===== src/rtl/uart_tx_frame_if.sv =====
// Transmit request/status bundle between a UART client and uart_tx_frame.
interface uart_tx_frame_if;
  logic [7:0] tx_data;
  logic       tx_start;
  logic       tx_busy;
  logic       tx_done;
  logic       tx;

  modport master (output tx_data, tx_start, input tx_busy, tx_done, tx);
  modport slave  (input tx_data, tx_start, output tx_busy, tx_done, tx);
endinterface


===== src/rtl/uart_tx_frame.sv =====
// UART transmitter: start, 8 data bits LSB first, optional parity, 1 stop bit.
// Latency: tx falls on the edge that accepts tx_start; frame is (10 + PARITY_EN) bit times.
// Backpressure: tx_start is ignored (not queued) while tx_busy is high.
module uart_tx_frame #(
  parameter int CLKS_PER_BIT = 434,
  parameter bit PARITY_EN    = 1'b1,
  parameter bit PARITY_ODD   = 1'b0
) (
  input  logic           clk,
  input  logic           rst,
  uart_tx_frame_if.slave tx_if
);

  localparam int CW = $clog2(CLKS_PER_BIT);

  typedef enum logic [2:0] {IDLE, START, DATA, PARITY, STOP} state_t;

  state_t        state_q, state_d;
  logic [CW-1:0] baud_q, baud_d;
  logic [2:0]    bit_q, bit_d;
  logic [7:0]    shift_q, shift_d;
  logic          par_q, par_d;
  logic          tx_q, tx_d;
  logic          busy_q, busy_d;
  logic          done_q, done_d;
  logic          bit_end;

  assign bit_end = (baud_q == CW'(CLKS_PER_BIT - 1));

  always_ff @(posedge clk or negedge rst) begin
    if (!rst) begin
      state_q <= IDLE;
      baud_q  <= '0;
      bit_q   <= '0;
      shift_q <= '0;
      par_q   <= 1'b0;
      tx_q    <= 1'b1;
      busy_q  <= 1'b0;
      done_q  <= 1'b0;
    end else begin
      state_q <= state_d;
      baud_q  <= baud_d;
      bit_q   <= bit_d;
      shift_q <= shift_d;
      par_q   <= par_d;
      tx_q    <= tx_d;
      busy_q  <= busy_d;
      done_q  <= done_d;
    end
  end

  // tx is computed one edge ahead so the pin is a plain flop output.
  always_comb begin
    state_d = state_q;
    baud_d  = baud_q;
    bit_d   = bit_q;
    shift_d = shift_q;
    par_d   = par_q;
    tx_d    = tx_q;
    busy_d  = busy_q;
    done_d  = 1'b0;

    if (state_q != IDLE) begin
      baud_d = bit_end ? '0 : baud_q + CW'(1);
    end

    case (state_q)
      IDLE: begin
        tx_d   = 1'b1;
        busy_d = 1'b0;
        if (tx_if.tx_start) begin
          shift_d = tx_if.tx_data;
          par_d   = (^tx_if.tx_data) ^ PARITY_ODD;
          state_d = START;
          tx_d    = 1'b0;
          busy_d  = 1'b1;
          baud_d  = '0;
        end
      end
      START: begin
        if (bit_end) begin
          state_d = DATA;
          bit_d   = '0;
          tx_d    = shift_q[0];
        end
      end
      DATA: begin
        if (bit_end) begin
          shift_d = {1'b0, shift_q[7:1]};
          if (bit_q == 3'd7) begin
            if (PARITY_EN) begin
              state_d = PARITY;
              tx_d    = par_q;
            end else begin
              state_d = STOP;
              tx_d    = 1'b1;
            end
          end else begin
            bit_d = bit_q + 3'd1;
            tx_d  = shift_q[1];
          end
        end
      end
      PARITY: begin
        if (bit_end) begin
          state_d = STOP;
          tx_d    = 1'b1;
        end
      end
      STOP: begin
        if (bit_end) begin
          state_d = IDLE;
          tx_d    = 1'b1;
          busy_d  = 1'b0;
          done_d  = 1'b1;
        end
      end
      default: begin
        state_d = IDLE;
        tx_d    = 1'b1;
        busy_d  = 1'b0;
      end
    endcase
  end

  assign tx_if.tx      = tx_q;
  assign tx_if.tx_busy = busy_q;
  assign tx_if.tx_done = done_q;

endmodule


===== src/flat_wrapper.sv =====
// flat-port wrapper written by rule: the top's interface ports become plain ports
module uart_tx_frame_flat 
#(
  parameter int CLKS_PER_BIT = 434,
  parameter bit PARITY_EN    = 1'b1,
  parameter bit PARITY_ODD   = 1'b0
)
  (clk, rst, tx_if_tx_data, tx_if_tx_start, tx_if_tx_busy, tx_if_tx_done, tx_if_tx);
  uart_tx_frame_if tx_if_i ();
  input  logic clk;
  input  logic rst;
  input wire logic [$bits(tx_if_i.tx_data)-1:0] tx_if_tx_data;
  input wire logic [$bits(tx_if_i.tx_start)-1:0] tx_if_tx_start;
  output wire logic [$bits(tx_if_i.tx_busy)-1:0] tx_if_tx_busy;
  output wire logic [$bits(tx_if_i.tx_done)-1:0] tx_if_tx_done;
  output wire logic [$bits(tx_if_i.tx)-1:0] tx_if_tx;
  assign tx_if_i.tx_data = tx_if_tx_data;
  assign tx_if_i.tx_start = tx_if_tx_start;
  assign tx_if_tx_busy = tx_if_i.tx_busy;
  assign tx_if_tx_done = tx_if_i.tx_done;
  assign tx_if_tx = tx_if_i.tx;
  uart_tx_frame #(.CLKS_PER_BIT(CLKS_PER_BIT), .PARITY_EN(PARITY_EN), .PARITY_ODD(PARITY_ODD)) u_core (.clk(clk), .rst(rst), .tx_if(tx_if_i));
endmodule

===== config.mk =====
export PLATFORM = ihp-sg13g2
export DESIGN_NAME = uart_tx_frame_flat
export DESIGN_NICKNAME = d
export VERILOG_FILES = /design/src/rtl/uart_tx_frame_if.sv /design/src/rtl/uart_tx_frame.sv /design/src/flat_wrapper.sv
export SDC_FILE = /design/constraint.sdc
export NUM_CORES = 1
export LEC_CHECK = 0
export BUFFER_PORTS_ARGS = -buffer_cell sg13g2_buf_1
export CORE_MARGIN = 24
export CORE_UTILIZATION = 50
export CTS_CLUSTER_SIZE = 7
export DETAILED_ROUTE_END_ITERATION = 10
export PLACE_DENSITY = 0.7
export SLEW_MARGIN = 25
export SYNTH_ARGS = -nofsm -noshare
export SYNTH_HDL_FRONTEND = slang
export SYNTH_SLANG_ARGS = --single-unit

===== constraint.sdc =====
create_clock -name clk -period 1.59 [get_ports clk]
set_clock_uncertainty 0.1 [all_clocks]
set_input_delay 0.2385 -clock clk [delete_from_list [all_inputs] [get_ports clk]]
set_output_delay 0.2385 -clock clk [all_outputs]
set_load 0.02 [all_outputs]

===== ihp-sg13g2_excerpts/config.mk =====
# From ihp-sg13g2/config.mk (excerpt)
# The design's config.mk overrides what is set with ?=.
export DONT_USE_CELLS += \
sg13g2_lgcp_1 \
sg13g2_sighold \
sg13g2_slgcp_1 \
sg13g2_dfrbp_2
export CORE_MARGIN ?= 17.5
export PLACE_DENSITY ?= 0.65
export MIN_ROUTING_LAYER    ?= Metal2
export MAX_ROUTING_LAYER    ?= Metal5

===== ihp-sg13g2_excerpts/tech.lef =====
# From ihp-sg13g2/lef/sg13g2_tech.lef (excerpt)
LAYER Metal1
  TYPE ROUTING ;
  DIRECTION HORIZONTAL ;
  PITCH 0.42 ;
  WIDTH 0.16 ;
END Metal1
LAYER Metal2
  TYPE ROUTING ;
  DIRECTION VERTICAL ;
  PITCH 0.48 ;
  WIDTH 0.20 ;
END Metal2
LAYER Metal3
  TYPE ROUTING ;
  DIRECTION HORIZONTAL ;
  PITCH 0.42 ;
  WIDTH 0.20 ;
END Metal3
LAYER Metal4
  TYPE ROUTING ;
  DIRECTION VERTICAL ;
  PITCH 0.48 ;
  WIDTH 0.20 ;
END Metal4
LAYER Metal5
  TYPE ROUTING ;
  DIRECTION HORIZONTAL ;
  PITCH 0.42 ;
  WIDTH 0.20 ;
END Metal5
# From ihp-sg13g2/lef/sg13g2_stdcell.lef (excerpt)
SITE CoreSite
  CLASS CORE ;
  SIZE 0.48 BY 3.78 ;
END CoreSite

===== ihp-sg13g2_excerpts/setRC.tcl =====
# From ihp-sg13g2/setRC.tcl (excerpt)
# kohm/um and pF/um, for estimates until the routed wires are extracted.
set_layer_rc -layer Metal2 -resistance 2.53519E-03 -capacitance 1.69121E-04
set_layer_rc -layer Metal3 -resistance 1.54329E-03 -capacitance 1.82832E-04
set_layer_rc -layer Metal4 -resistance 6.31424E-04 -capacitance 1.66454E-04
set_layer_rc -layer Metal5 -resistance 6.84051E-04 -capacitance 8.57431E-05
set_wire_rc -signal -resistance 2.07259E-03 -capacitance 1.73072E-04
set_wire_rc -clock -resistance 2.48603E-03 -capacitance 1.44812E-04

===== ihp-sg13g2_excerpts/cells.lib =====
/* Parts of the Liberty data used for synthesis and timing (excerpt, values as in the source).
   Cells: for some kinds of gate, the type with the most instances after synthesis. It also covers
   part of the worst setup path after synthesis. Some of that path's arcs have their delay table, in
   full. Where several tables fit an arc's edges, the slowest sets its delay; tables that set no
   delay on this path are left out. Other cells, attributes and tables are omitted. */
/* ihp-sg13g2/lib/sg13g2_stdcell_typ_1p20V_25C.lib */
library (sg13g2_stdcell_typ_1p20V_25C) {
  delay_model : table_lookup;
  capacitive_load_unit (1,pf);
  leakage_power_unit : "1pW";
  time_unit : "1ns";
  voltage_unit : "1V";
  nom_temperature : 25;
  nom_voltage : 1.2;
  operating_conditions (sg13g2_stdcell_typ_1p20V_25C) {
    process : 1;
    temperature : 25;
    voltage : 1.2;
  }
  lu_table_template (TIMING_DELAY_7x7ds1) {
    variable_1 : input_net_transition;
    variable_2 : total_output_net_capacitance;
  }
  cell (sg13g2_dfrbpq_1) {
    area : 48.9888;
    cell_leakage_power : 510.516;
    pin (Q) {
      direction : "output";
      function : "IQ";
    }
    pin (CLK) {
      direction : "input";
      capacitance : 0.00276968;
    }
    pin (D) {
      direction : "input";
      capacitance : 0.00141962;
    }
    pin (RESET_B) {
      direction : "input";
      capacitance : 0.00508666;
    }
    ff (IQ,IQN) {
      clear : "RESET_B'";
      clocked_on : "CLK";
      next_state : "D";
    }
  }
  cell (sg13g2_mux2_1) {
    area : 18.144;
    cell_leakage_power : 246.339;
    pin (X) {
      direction : "output";
      function : "(!S*A0)+(S*A1)";
      timing () {
        related_pin : "S";
        timing_sense : negative_unate;
        timing_type : combinational;
        when : "(A0 * !A1)";
        cell_fall (TIMING_DELAY_7x7ds1) {
          index_1 ("0.0186, 0.0966, 0.174, 0.3294, 0.6408, 1.263, 2.5074");
          index_2 ("0.001, 0.0234, 0.039, 0.0648, 0.108, 0.18, 0.3");
          values ( \
            "0.138607, 0.204684, 0.240811, 0.299048, 0.395457, 0.555442, 0.821987", \
            "0.171992, 0.237997, 0.274246, 0.332492, 0.428918, 0.58914, 0.855724", \
            "0.193266, 0.259153, 0.295551, 0.353757, 0.450214, 0.610351, 0.876965", \
            "0.223782, 0.289763, 0.326061, 0.384371, 0.480781, 0.640974, 0.90745", \
            "0.268417, 0.334422, 0.370815, 0.429111, 0.525507, 0.685743, 0.952196", \
            "0.330238, 0.396961, 0.433315, 0.491585, 0.588106, 0.748273, 1.01484", \
            "0.412935, 0.481315, 0.517845, 0.576458, 0.672935, 0.833431, 1.0999" \
          );
        }
      }
    }
    pin (A0) {
      direction : "input";
      capacitance : 0.00278055;
    }
    pin (A1) {
      direction : "input";
      capacitance : 0.00288461;
    }
    pin (S) {
      direction : "input";
      capacitance : 0.00505031;
    }
  }
  cell (sg13g2_nand2_2) {
    area : 10.8864;
    pin (Y) {
      direction : "output";
      function : "!(A*B)";
      timing () {
        related_pin : "A";
        timing_sense : negative_unate;
        timing_type : combinational;
        cell_rise (TIMING_DELAY_7x7ds1) {
          index_1 ("0.0186, 0.0966, 0.174, 0.3294, 0.6408, 1.263, 2.5074");
          index_2 ("0.001, 0.0468, 0.078, 0.1296, 0.216, 0.36, 0.6");
          values ( \
            "0.0204448, 0.0866931, 0.130066, 0.201709, 0.321519, 0.521535, 0.854174", \
            "0.0389719, 0.129352, 0.17423, 0.246253, 0.366263, 0.566894, 0.898911", \
            "0.0479238, 0.162963, 0.213153, 0.287989, 0.408361, 0.608127, 0.94122", \
            "0.0586559, 0.215349, 0.278572, 0.365618, 0.493871, 0.696396, 1.0294", \
            "0.0700427, 0.290943, 0.376267, 0.490198, 0.644725, 0.866484, 1.20814", \
            "0.0791267, 0.387389, 0.510154, 0.665455, 0.870482, 1.14542, 1.53377", \
            "0.0791996, 0.503868, 0.678895, 0.90381, 1.19155, 1.56492, 2.05927" \
          );
        }
      }
    }
    pin (A) {
      direction : "input";
      capacitance : 0.00559162;
    }
    pin (B) {
      direction : "input";
      capacitance : 0.00571313;
    }
  }
  cell (sg13g2_o21ai_1) {
    area : 9.072;
    cell_leakage_power : 126.64;
    pin (Y) {
      direction : "output";
      function : "!((A1+A2)*B1)";
    }
    pin (A1) {
      direction : "input";
      capacitance : 0.00337155;
    }
    pin (A2) {
      direction : "input";
      capacitance : 0.0033406;
    }
    pin (B1) {
      direction : "input";
      capacitance : 0.00320963;
    }
  }
}

The excerpt's cells in the synthesized netlist:

Cells by type
* dfrbpq_1: count 27, area of all instances 1322.7 µm²
* mux2_1: count 15, area of all instances 272.2 µm²
* o21ai_1: count 13, area of all instances 117.9 µm²
* nand2_2: count 2, area of all instances 21.8 µm²
* types not in the excerpt (25): count 98, area of all instances 970.7 µm²
* total: count 155, area of all instances 2705.3 µm²

Cell delays on the worst setup path before layout:

No wires, ideal clock.

* kind: reg-to-reg
* clock arrival at the launching flip-flop: 0.0000 ns

Arc by arc
* dfrbpq_1: timing arc CLK to Q, edge in and out rise to fall, input transition 0.0000 ns, fanout 5, load 0.0134 pF, arc delay 0.1757 ns, arrival at the output 0.1757 ns
* nand2b_2: timing arc A_N to Y, edge in and out fall to fall, input transition 0.0502 ns, fanout 4, load 0.0140 pF, arc delay 0.1291 ns, arrival at the output 0.3049 ns
* nor4_2: timing arc B to Y, edge in and out fall to rise, input transition 0.0650 ns, fanout 9, load 0.0298 pF, arc delay 0.2950 ns, arrival at the output 0.5998 ns
* nand2_2: timing arc A to Y, edge in and out rise to fall, input transition 0.3084 ns, fanout 3, load 0.0111 pF, arc delay 0.1142 ns, arrival at the output 0.7140 ns
* nand2_2: timing arc A to Y, edge in and out fall to rise, input transition 0.0891 ns, fanout 8, load 0.0392 pF, arc delay 0.1107 ns, arrival at the output 0.8247 ns
* mux2_1: timing arc S to X, edge in and out rise to fall, input transition 0.1007 ns, fanout 1, load 0.0014 pF, arc delay 0.1744 ns, arrival at the output 0.9990 ns

* data arrival time: 0.9990 ns
* data required time: 1.3682 ns
* path slack: 0.3692 ns

==> results.ini <==
[critical_path]
slowest_delay_ps=290
cp-end-kind=flop
r2r_start=u_core.baud_q[1]
worst_path_max_delay_cell=or4_1
reg2reg_slack_ps=280
cp-startpoint=u_core.baud_q[1]
path_depth=5
critPathLaunchType=flop
cp_num_buf_inv=0
cp_max_fo=5
timing.critical_path.to=u_core.bit_q[2]
critical_path.top_delay_family=simple AND/OR/NAND/NOR gates
path_class=flop to flop
r2r-end=u_core.bit_q[2]
cp.arrival_ps=1280
path_cells=nand2b_2, or4_1, nor3_1, nand2b_1, nand3_1
rr_worst_depth=5
cp.required_ps=1560

[placed_design]
io_buffers=13
dp_cells=174
dpl.hpwl_um=3400
place_congestion=0.4496

[synthesis]
syn-cell-area_mm2=0.002705
ys_top_cells_by_count=dfrbpq_1 (27), mux2_1 (15), o21ai_1 (13), nand2_1 (10), nor2_1 (9)
synth_top_cell_area_share_pct=48.89
yosys_register_bits=27
seq_area_frac_synth_pct=48.89
ys_warn_count=1
avgSynthCellArea_um2=17.45
synth_ff_type=dfrbpq_1
ys_types=29
synth_area_leader_cell=dfrbpq_1
synthTopCellsByArea=dfrbpq_1 (49%), mux2_1 (10%), o21ai_1 (4.4%)
yosys.cell_count.top_type=dfrbpq_1
synth_nets=166
syn_inst=155

[cts]
cts_tree=built
cts_resized=0
post-cts-setup-buffers=0
clock_latency_ps=200
clkSlewWorstSetupHoldPaths_ps=50
cts.htree.levels=2
cts-root-buf=buf_4
cts.sinks=27
numCtsBuffers=5
holdBufCountCts=0
clock_path_buffers=2

[grt]
grt_max_degree=9
gr-usage-all-layers_pct=4.338
antenna_found_initial=0
grt_pass1_vias=1231
overflow=0
grt_pass1_wl_um=7113

[floorplan]
dieWidth_um=121.6
die-area_mm2=0.01478
tap_cells=0
die_h_um=121.6
placementRows=18
core_area_mm2=0.004997
pin_count=14
initial_core_util_pct=54.14

[finish]
area_growth_pct=7.914
nets=192
multiInputGateArea_mm2=0.001312
fillers=266
diodes=0
drive_gt1_share_pct=7.222
seqCellArea_mm2=0.001323
stdcell_count=180
finish.utilization_pct=58.42

[detailed_routing]
drt_iter0_markers=57
vias=1178
wl_um=4271
vias_per_cell=6.544
post_drt_wl_per_cell_um=23.73
drt_pass1_iterations=4
ant_nets=0
drcViolationCount=0

[power_and_ir_drop]
ir_drop_uv=10860
leakage_nw=142.5
p_per_area_mw_per_mm2=661.0

[sta]
hold_violations=0
drv_fanout=0
finalCriticalPeriod_ps=1307
slew_headroom_pct=90.70
max_freq_ghz=0.7653
drv_slew=0
setup_tns_ps=0
rsz0062_at_grt=no
fin_crit_sh_pct=82.18
tightest_slew_ps=233.2
finalSetupViolCount=0

[flow_run]
cap_violations=0

[hold_path]
hp-class=input port to flop

[run_status]
status=completed

## per-layer routing
layer,track usage (%),routed length (µm)
Metal5,0,16
Metal4,0,96
Metal3,7.267,1922
Metal2,10.44,2236
## report_power, final
group / internal [W] / switching [W]
combinational: 0.000187 / 0.000183
sequential: 0.00118 / 0.000119
clock: 0.000118 / 0.000140
total: 0.00149 / 0.000442
## final cells by class
cell class | instances | area share [%]
clock buffers | 5 | 2.486
flip-flops and latches | 27 | 45.31
repair buffers | 23 | 5.780
clock inverters | 1 | 0.1865
inverters | 7 | 1.305
multi-input cells | 117 | 44.93
## worst min-delay path by stage
| stage | startpoint | endpoint | cells after the start |
|---|---|---|---|
| 5_1_grt | tx_if_tx_data[7] | u_core.shift_q[7] | 3 |
| 6_report | tx_if_tx_data[7] | u_core.shift_q[7] | 3 |
| 4_1_cts | tx_if_tx_data[7] | u_core.shift_q[7] | 3 |
| 2_1_floorplan | u_core.par_q | u_core.par_q | 2 |
| 3_3_place_gp | u_core.par_q | u_core.par_q | 2 |
| 3_5_place_dp | u_core.par_q | u_core.par_q | 2 |
## tightest hold or removal path, delay by kind of cell
kind	cells	cell delay, ps
simple gates	1	50
compound gates	1	50
buf+inv	1	80
## cells by family after synthesis
| family | synth area share [%] |
|---|---|
| AOI/OAI and AO/OA | 10.40 |
| xor gates and xnor gates | 4.829 |
| buffers and inverters | 2.616 |
| DFF | 48.89 |
| muxes | 10.06 |
| and+or+nand+nor | 23.21 |
## placed cells by master (no fill, tap or decap)
| cell | synthesis | final |
|---|---|---|
| dfrbpq_1 | 27 | 27 |
| buf_1 | 2 | 22 |
| mux2_1 | 15 | 15 |
| o21ai_1 | 13 | 13 |
| nand2_1 | 10 | 10 |
| nor2_1 | 9 | 9 |
| inv_1 | 7 | 8 |
| nor3_1 | 8 | 8 |
| a21oi_1 | 8 | 8 |
| xnor2_1 | 8 | 8 |
| nand3_1 | 7 | 7 |
| a21o_1 | 6 | 6 |
| nand2b_1 | 5 | 5 |
| buf_4 | 0 | 5 |
| nor2b_1 | 4 | 4 |
| nand2b_2 | 3 | 3 |
| or3_1 | 3 | 3 |
| nor4_1 | 3 | 3 |
| and2_1 | 2 | 2 |
| nand3b_1 | 2 | 2 |
| nand4_1 | 2 | 2 |
| nand2_2 | 2 | 2 |
| and4_1 | 1 | 1 |
| or2_1 | 1 | 1 |
| nor4_2 | 1 | 1 |
| nor2_2 | 1 | 1 |
| xor2_1 | 1 | 1 |
| or4_1 | 1 | 1 |
| a221oi_1 | 1 | 1 |
| buf_2 | 2 | 1 |
## state kept, by name (all words and copies together), names as in the netlist
signal and flops:
u_core.par_q 1, u_core.baud_q 9, u_core.shift_q 8, u_core.tx_if.tx_busy 1
u_core.tx_if.tx_done 1, u_core.state_q 3, u_core.tx_if.tx 1, u_core.bit_q 3
## metrics by stage
stage	area (µm²)	hold slack (ps)	worst slack (ps)	total power, W
2_1_floorplan	2705	162.1	369.2	0.001569
3_3_place_gp	2841	181.1	326.9	0.001661
3_5_place_dp	2841	186.8	291.3	0.001683
4_1_cts	2919	154.9	275.9	0.001933
5_1_grt	2919	155.3	198.3	0.002020
6_report	2919	150.4	283.4	0.001930
No activity file was read; power rests on OpenSTA's default activity.
